$ cat config.mk
export PLATFORM = asap7
export DESIGN_NAME = reg_write_arbiter
export DESIGN_NICKNAME = d
export VERILOG_FILES = /design/src/rtl/reg_write_arbiter_pkg.sv /design/src/rtl/reg_write_arbiter_rr_picker.sv /design/src/rtl/reg_write_arbiter.sv
export SDC_FILE = /design/constraint.sdc
export NUM_CORES = 1
export LEC_CHECK = 0
export BUFFER_PORTS_ARGS = -buffer_cell BUFx4_ASAP7_75t_R
export CAP_MARGIN = 20
export CORE_AREA = 2.5 2.5 12.3 12.5
export CORNER = BC
export CTS_BUF_LIST = BUFx2_ASAP7_75t_R
export DETAILED_ROUTE_END_ITERATION = 10
export DIE_AREA = 0 0 14.8 15
export PLACE_DENSITY = 0.82
export SLEW_MARGIN = 10
export SYNTH_ARGS = -nofsm -noshare
export SYNTH_HDL_FRONTEND = slang
export SYNTH_SLANG_ARGS = --single-unit
export TNS_END_PERCENT = 1
$ cat constraint.sdc
# times in ps, capacitances in fF
create_clock -name clk -period 160 [get_ports clk]
set_input_delay 24 -clock clk [delete_from_list [all_inputs] [get_ports clk]]
set_output_delay 24 -clock clk [all_outputs]
set_load 5 [all_outputs]
$ cat src/rtl/reg_write_arbiter_pkg.sv
// Shared definitions for the register write arbiter.
// Holds the FSM state encoding, the default requester count and data width,
// and a helper that sizes requester-index fields.
package reg_write_arbiter_pkg;

  localparam int unsigned NDefault = 4;
  localparam int unsigned WDefault = 32;

  typedef enum logic [1:0] {
    StIdle  = 2'd0,
    StGrant = 2'd1,
    StWrite = 2'd2
  } state_e;

  // Width of an index into N requesters; at least one bit even when N == 1.
  function automatic int unsigned idx_width(input int unsigned n);
    return (n > 1) ? $clog2(n) : 1;
  endfunction

endpackage

$ cat src/rtl/reg_write_arbiter_rr_picker.sv
// Combinational round-robin picker.
// Searches req_i starting at ptr_i, wrapping from N-1 to 0; the first set bit wins.
// Ports:
//   req_i   - request vector (N bits)
//   ptr_i   - index at which the search starts (must be < N)
//   pick_o  - one-hot winner, all-zero when req_i is empty
//   index_o - binary index of the winner, zero when req_i is empty
module rr_picker
  import reg_write_arbiter_pkg::*;
#(
  parameter int unsigned N = NDefault,
  localparam int unsigned PW = idx_width(N)
) (
  input  logic [N-1:0]  req_i,
  input  logic [PW-1:0] ptr_i,
  output logic [N-1:0]  pick_o,
  output logic [PW-1:0] index_o
);

  logic          found;
  logic [PW:0]   sum;
  logic [PW-1:0] cand;

  always_comb begin
    pick_o  = '0;
    index_o = '0;
    found   = 1'b0;
    sum     = '0;
    cand    = '0;
    for (int unsigned k = 0; k < N; k++) begin
      // ptr_i < N and k < N, so one conditional subtract gives (ptr_i + k) mod N.
      sum = {1'b0, ptr_i} + (PW + 1)'(k);
      if (sum >= (PW + 1)'(N)) begin
        sum = sum - (PW + 1)'(N);
      end
      cand = sum[PW-1:0];
      if (!found && req_i[cand]) begin
        found        = 1'b1;
        pick_o[cand] = 1'b1;
        index_o      = cand;
      end
    end
  end

endmodule

$ cat src/rtl/reg_write_arbiter.sv
// Round-robin arbiter granting N requesters write access to one shared register.
// Each write takes three cycles: IDLE (arbitrate), GRANT (gnt pulse, capture data),
// WRITE (reg_we pulse, advance the round-robin pointer past the winner).
// Ports:
//   clk      - clock, rising edge
//   rst      - asynchronous active-high reset
//   req      - per-requester level request (N bits)
//   wdata    - packed write data, slice i at [i*W +: W]
//   gnt      - one-hot grant pulse, high only in GRANT
//   reg_data - data to the shared register, always the captured value
//   reg_we   - load strobe to the shared register, high only in WRITE
//   busy     - high whenever the FSM is not in IDLE
module reg_write_arbiter
  import reg_write_arbiter_pkg::*;
#(
  parameter int unsigned N = NDefault,
  parameter int unsigned W = WDefault
) (
  input  logic           clk,
  input  logic           rst,
  input  logic [N-1:0]   req,
  input  logic [N*W-1:0] wdata,
  output logic [N-1:0]   gnt,
  output logic [W-1:0]   reg_data,
  output logic           reg_we,
  output logic           busy
);

  localparam int unsigned PW = idx_width(N);

  state_e        state_q, state_d;
  logic [PW-1:0] ptr_q, ptr_d;
  logic [PW-1:0] win_q, win_d;
  logic [N-1:0]  pick_q, pick_d;
  logic [W-1:0]  data_q, data_d;

  logic [N-1:0]  rr_pick;
  logic [PW-1:0] rr_index;

  rr_picker #(
    .N(N)
  ) u_rr_picker (
    .req_i  (req),
    .ptr_i  (ptr_q),
    .pick_o (rr_pick),
    .index_o(rr_index)
  );

  always_comb begin
    state_d = state_q;
    ptr_d   = ptr_q;
    win_d   = win_q;
    pick_d  = pick_q;
    data_d  = data_q;
    gnt     = '0;
    reg_we  = 1'b0;
    unique case (state_q)
      StIdle: begin
        if (|req) begin
          win_d   = rr_index;
          pick_d  = rr_pick;
          state_d = StGrant;
        end
      end
      StGrant: begin
        gnt    = pick_q;
        // pick_q is one-hot, so OR-ing the masked slices selects the winner's data.
        data_d = '0;
        for (int unsigned i = 0; i < N; i++) begin
          if (pick_q[i]) begin
            data_d = data_d | wdata[i*W +: W];
          end
        end
        state_d = StWrite;
      end
      StWrite: begin
        reg_we = 1'b1;
        if (win_q == PW'(N - 1)) begin
          ptr_d = '0;
        end else begin
          ptr_d = win_q + PW'(1);
        end
        state_d = StIdle;
      end
      default: begin
        state_d = StIdle;
      end
    endcase
  end

  always_ff @(posedge clk or posedge rst) begin
    if (rst) begin
      state_q <= StIdle;
      ptr_q   <= '0;
      win_q   <= '0;
      pick_q  <= '0;
      data_q  <= '0;
    end else begin
      state_q <= state_d;
      ptr_q   <= ptr_d;
      win_q   <= win_d;
      pick_q  <= pick_d;
      data_q  <= data_d;
    end
  end

  assign reg_data = data_q;
  assign busy     = (state_q != StIdle);

endmodule

==> results.ini <==
[outcome]
status=finished with violations
violations=negative setup slack

[placed_design]
dp_hpwl_um=1240
portBuffers=171
dpl-instance-area_um2=61.2
place_congestion=0.558

[yosys]
synth-simple-area-share_pct=13.3
syn_area_per_cell_um2=0.136
yosysWarnings=1
synth_comb_area_leader=compound AO/OA/AOI/OAI gates
synth_fa_ha_area_share_pct=0
ys_seq_area_share_pct=39.6
ys_types=32
syn_inst=295
synth_seq_cells=42
netlist_area_um2=40.2
synth_compound_area_share_pct=36.3
synth_xor_area_share_pct=0.399

[setup_path]
crit_type=reg2out
r2r_cells=6
crit_path_max_fanout=7
startpoint_type=flip-flop
endpoint_kind=output port
crit_required_ps=136
worstPathArrival_ps=148

[clock_network]
cts_max_level=2
cts_tree=done
root_buffer=BUFx2
cts_buffers=5
cts_hold_buf=0
clk_pin_slew_worst_paths_ps=29
cts_buffer_depth=2
clk_latency_ps=40
cts_sinks=42

[timing]
fmax_ghz=5.80
slew_headroom_pct=58.7
period_needed_ps=172
timing.final.ws_setup_ps=-12.3
worst_slew_pin_slew_ps=132
rsz0062_at_grt=yes
hold_viol=0
fin_hold_ws_ps=7.25
fin_crit_sh_pct=108
fin_skew_ps=5.11
setup_violations=38
drv_slew=0

[final_layout]
fillCellCount=511
layout_commonest_cell=BUFx4
layout_common_cells=BUFx4 (165), AO22x1 (64), INVx1 (43)
nets=651
num_antenna_cells=0
area_delta_synth_final_pct=56.8
finalInstanceArea_um2=63.1
post-route-util_pct=66.8
drive_gt1_share_pct=51.2

[routing]
initialDrtViolationCount=113
vias_per_cell=6.71
wl_m4_um=209
post_drt_wl_per_cell_um=2.58
routed-via-count=3960
wl_m2_um=445
first_pass_iters=4
routed_wl_um=1530
drtAntennaViolNets=0
drc=0
wl_m3_um=642

[grt]
grt_max_degree=43
overflow=0
grtUsageTotal_pct=7.98
grt_pass1_vias=3860
grt_pass1_wl_um=2200

[floorplan]
ioPinCount=172
start_util_pct=42.6
core-area_um2=94.5
die_h_um=15
die_area_um2=222
die_w_um=14.8
fp-row-count=36

[pwr]
power_leakage_nw=34.1
p_per_area_nw_per_um2=53600
ir_worst_vdd_v=0.0145

[job]
maxCapViolations=0

[worst_hold_path]
hp-class=in2async

==> cells in the mapped netlist <==
cell | number | area [µm²]
AND3x1 | 5 | 0.437
TIEHIx1 | 1 | 0.0437
AO21x1 | 4 | 0.350
OR2x2 | 3 | 0.262
INVx1 | 44 | 1.92
AND4x1 | 2 | 0.204
AND2x2 | 2 | 0.175
OAI21x1 | 2 | 0.233
NOR2x2 | 1 | 0.146
AO31x2 | 1 | 0.233
INVx2 | 1 | 0.0583
OA21x2 | 39 | 3.98
OR4x1 | 1 | 0.102
AO22x1 | 64 | 8.40
OA211x2 | 3 | 0.350
BUFx4f | 2 | 0.233
BUFx6f | 2 | 0.292
NOR2x1 | 3 | 0.262
OR5x1 | 1 | 0.117
BUFx2 | 21 | 1.53
NAND2x2 | 1 | 0.146
OR3x1 | 36 | 3.15
DFFASRHQNx1 | 42 | 15.9
XOR2x2 | 1 | 0.160
INVx6 | 1 | 0.117
AO21x2 | 3 | 0.306
AOI22x1 | 1 | 0.146
NAND2x1 | 4 | 0.350
OAI22x1 | 1 | 0.146
AO32x1 | 1 | 0.117
OA31x2 | 1 | 0.219
AOI21x1 | 1 | 0.117
==> cell families after synthesis <==
kind of cell / after synthesis
compound gates: 121
buf+inv: 71
simple gates: 59
flops: 42
xor+xnor: 1
other cells: 1
==> what timing repair did <==
item                       CTS  global route
cloned                       0             0
setup buffers                8             1
pin swaps                    3             5
setup endpoints to repair   25            40
resized for setup           17             1
==> layer usage <==
| layer | global-route usage, % | vias to the layer above | share of wire, % |
|---|---|---|---|
| M5 | 6.96 | 0 | 15 |
| M4 | 3.56 | 128 | 14 |
| M3 | 14.3 | 347 | 42 |
| M7 | 0 | - | 0 |
| M1 | - | 1458 | - |
| M2 | 14.8 | 2027 | 29 |
| M6 | 0 | 0 | 0 |
==> flip-flops by register name, indices dropped and copies added, names as in the netlist <==
name      flops
pick_q        4
ptr_q         2
reg_data     32
state_q       2
win_q         2
==> worst max-delay path, cell delays in order, from the launching register on <==
cell and delay (ps):
DFFASRHQNx1 51, INVx2 16, AND3x1 24, BUFx6f 16
==> metrics by stage <==
stage	power [W]	TNS, ps	instances	setup slack [ps]
3_5_place_dp	0.00311	-0.289	573	-0.289
4_1_cts	0.00339	-49.3	589	-11.6
3_3_place_gp	0.00309	0	573	0.654
6_report	0.00338	-194	590	-12.3
5_1_grt	0.00351	-335	590	-17.3
2_1_floorplan	0.00248	0	336	1.41
==> worst paths after layout <==
path,startpoint,to,slack [ps]
worst min register to register,win_q[1],win_q[1],42
min in group clk,req[2],pick_q[2],8
worst max-delay path,state_q[0],gnt[3],-12
max in group asynchronous,rst,pick_q[2],109
worst max register to register,state_q[0],reg_data[11],-7
worst min-delay path,rst,reg_data[20],7
==> where the power goes <==
part / leakage [nW] / internal, W / switching (W) / total, W
logic: 28.8 / 0.00124 / 0.00116 / 0.00240
clock network: 0.326 / 0.0000547 / 0.000131 / 0.000185
registers: 5.01 / 0.000726 / 0.0000728 / 0.000799
==> cell type report <==
| class | count | area [µm²] | share of cell area [%] |
|---|---|---|---|
| clock buffer | 6 | 0.437 | 0.693 |
| clock inverter | 2 | 0.117 | 0.185 |
| inverter | 46 | 2.11 | 3.35 |
| multi-input combinational | 181 | 20.1 | 31.9 |
| sequential | 42 | 15.9 | 25.2 |
| tap | 72 | 2.10 | 3.33 |
| tie | 42 | 1.84 | 2.91 |
| timing repair buffer | 199 | 20.5 | 32.4 |
No activity file was read; power rests on OpenSTA's default activity.
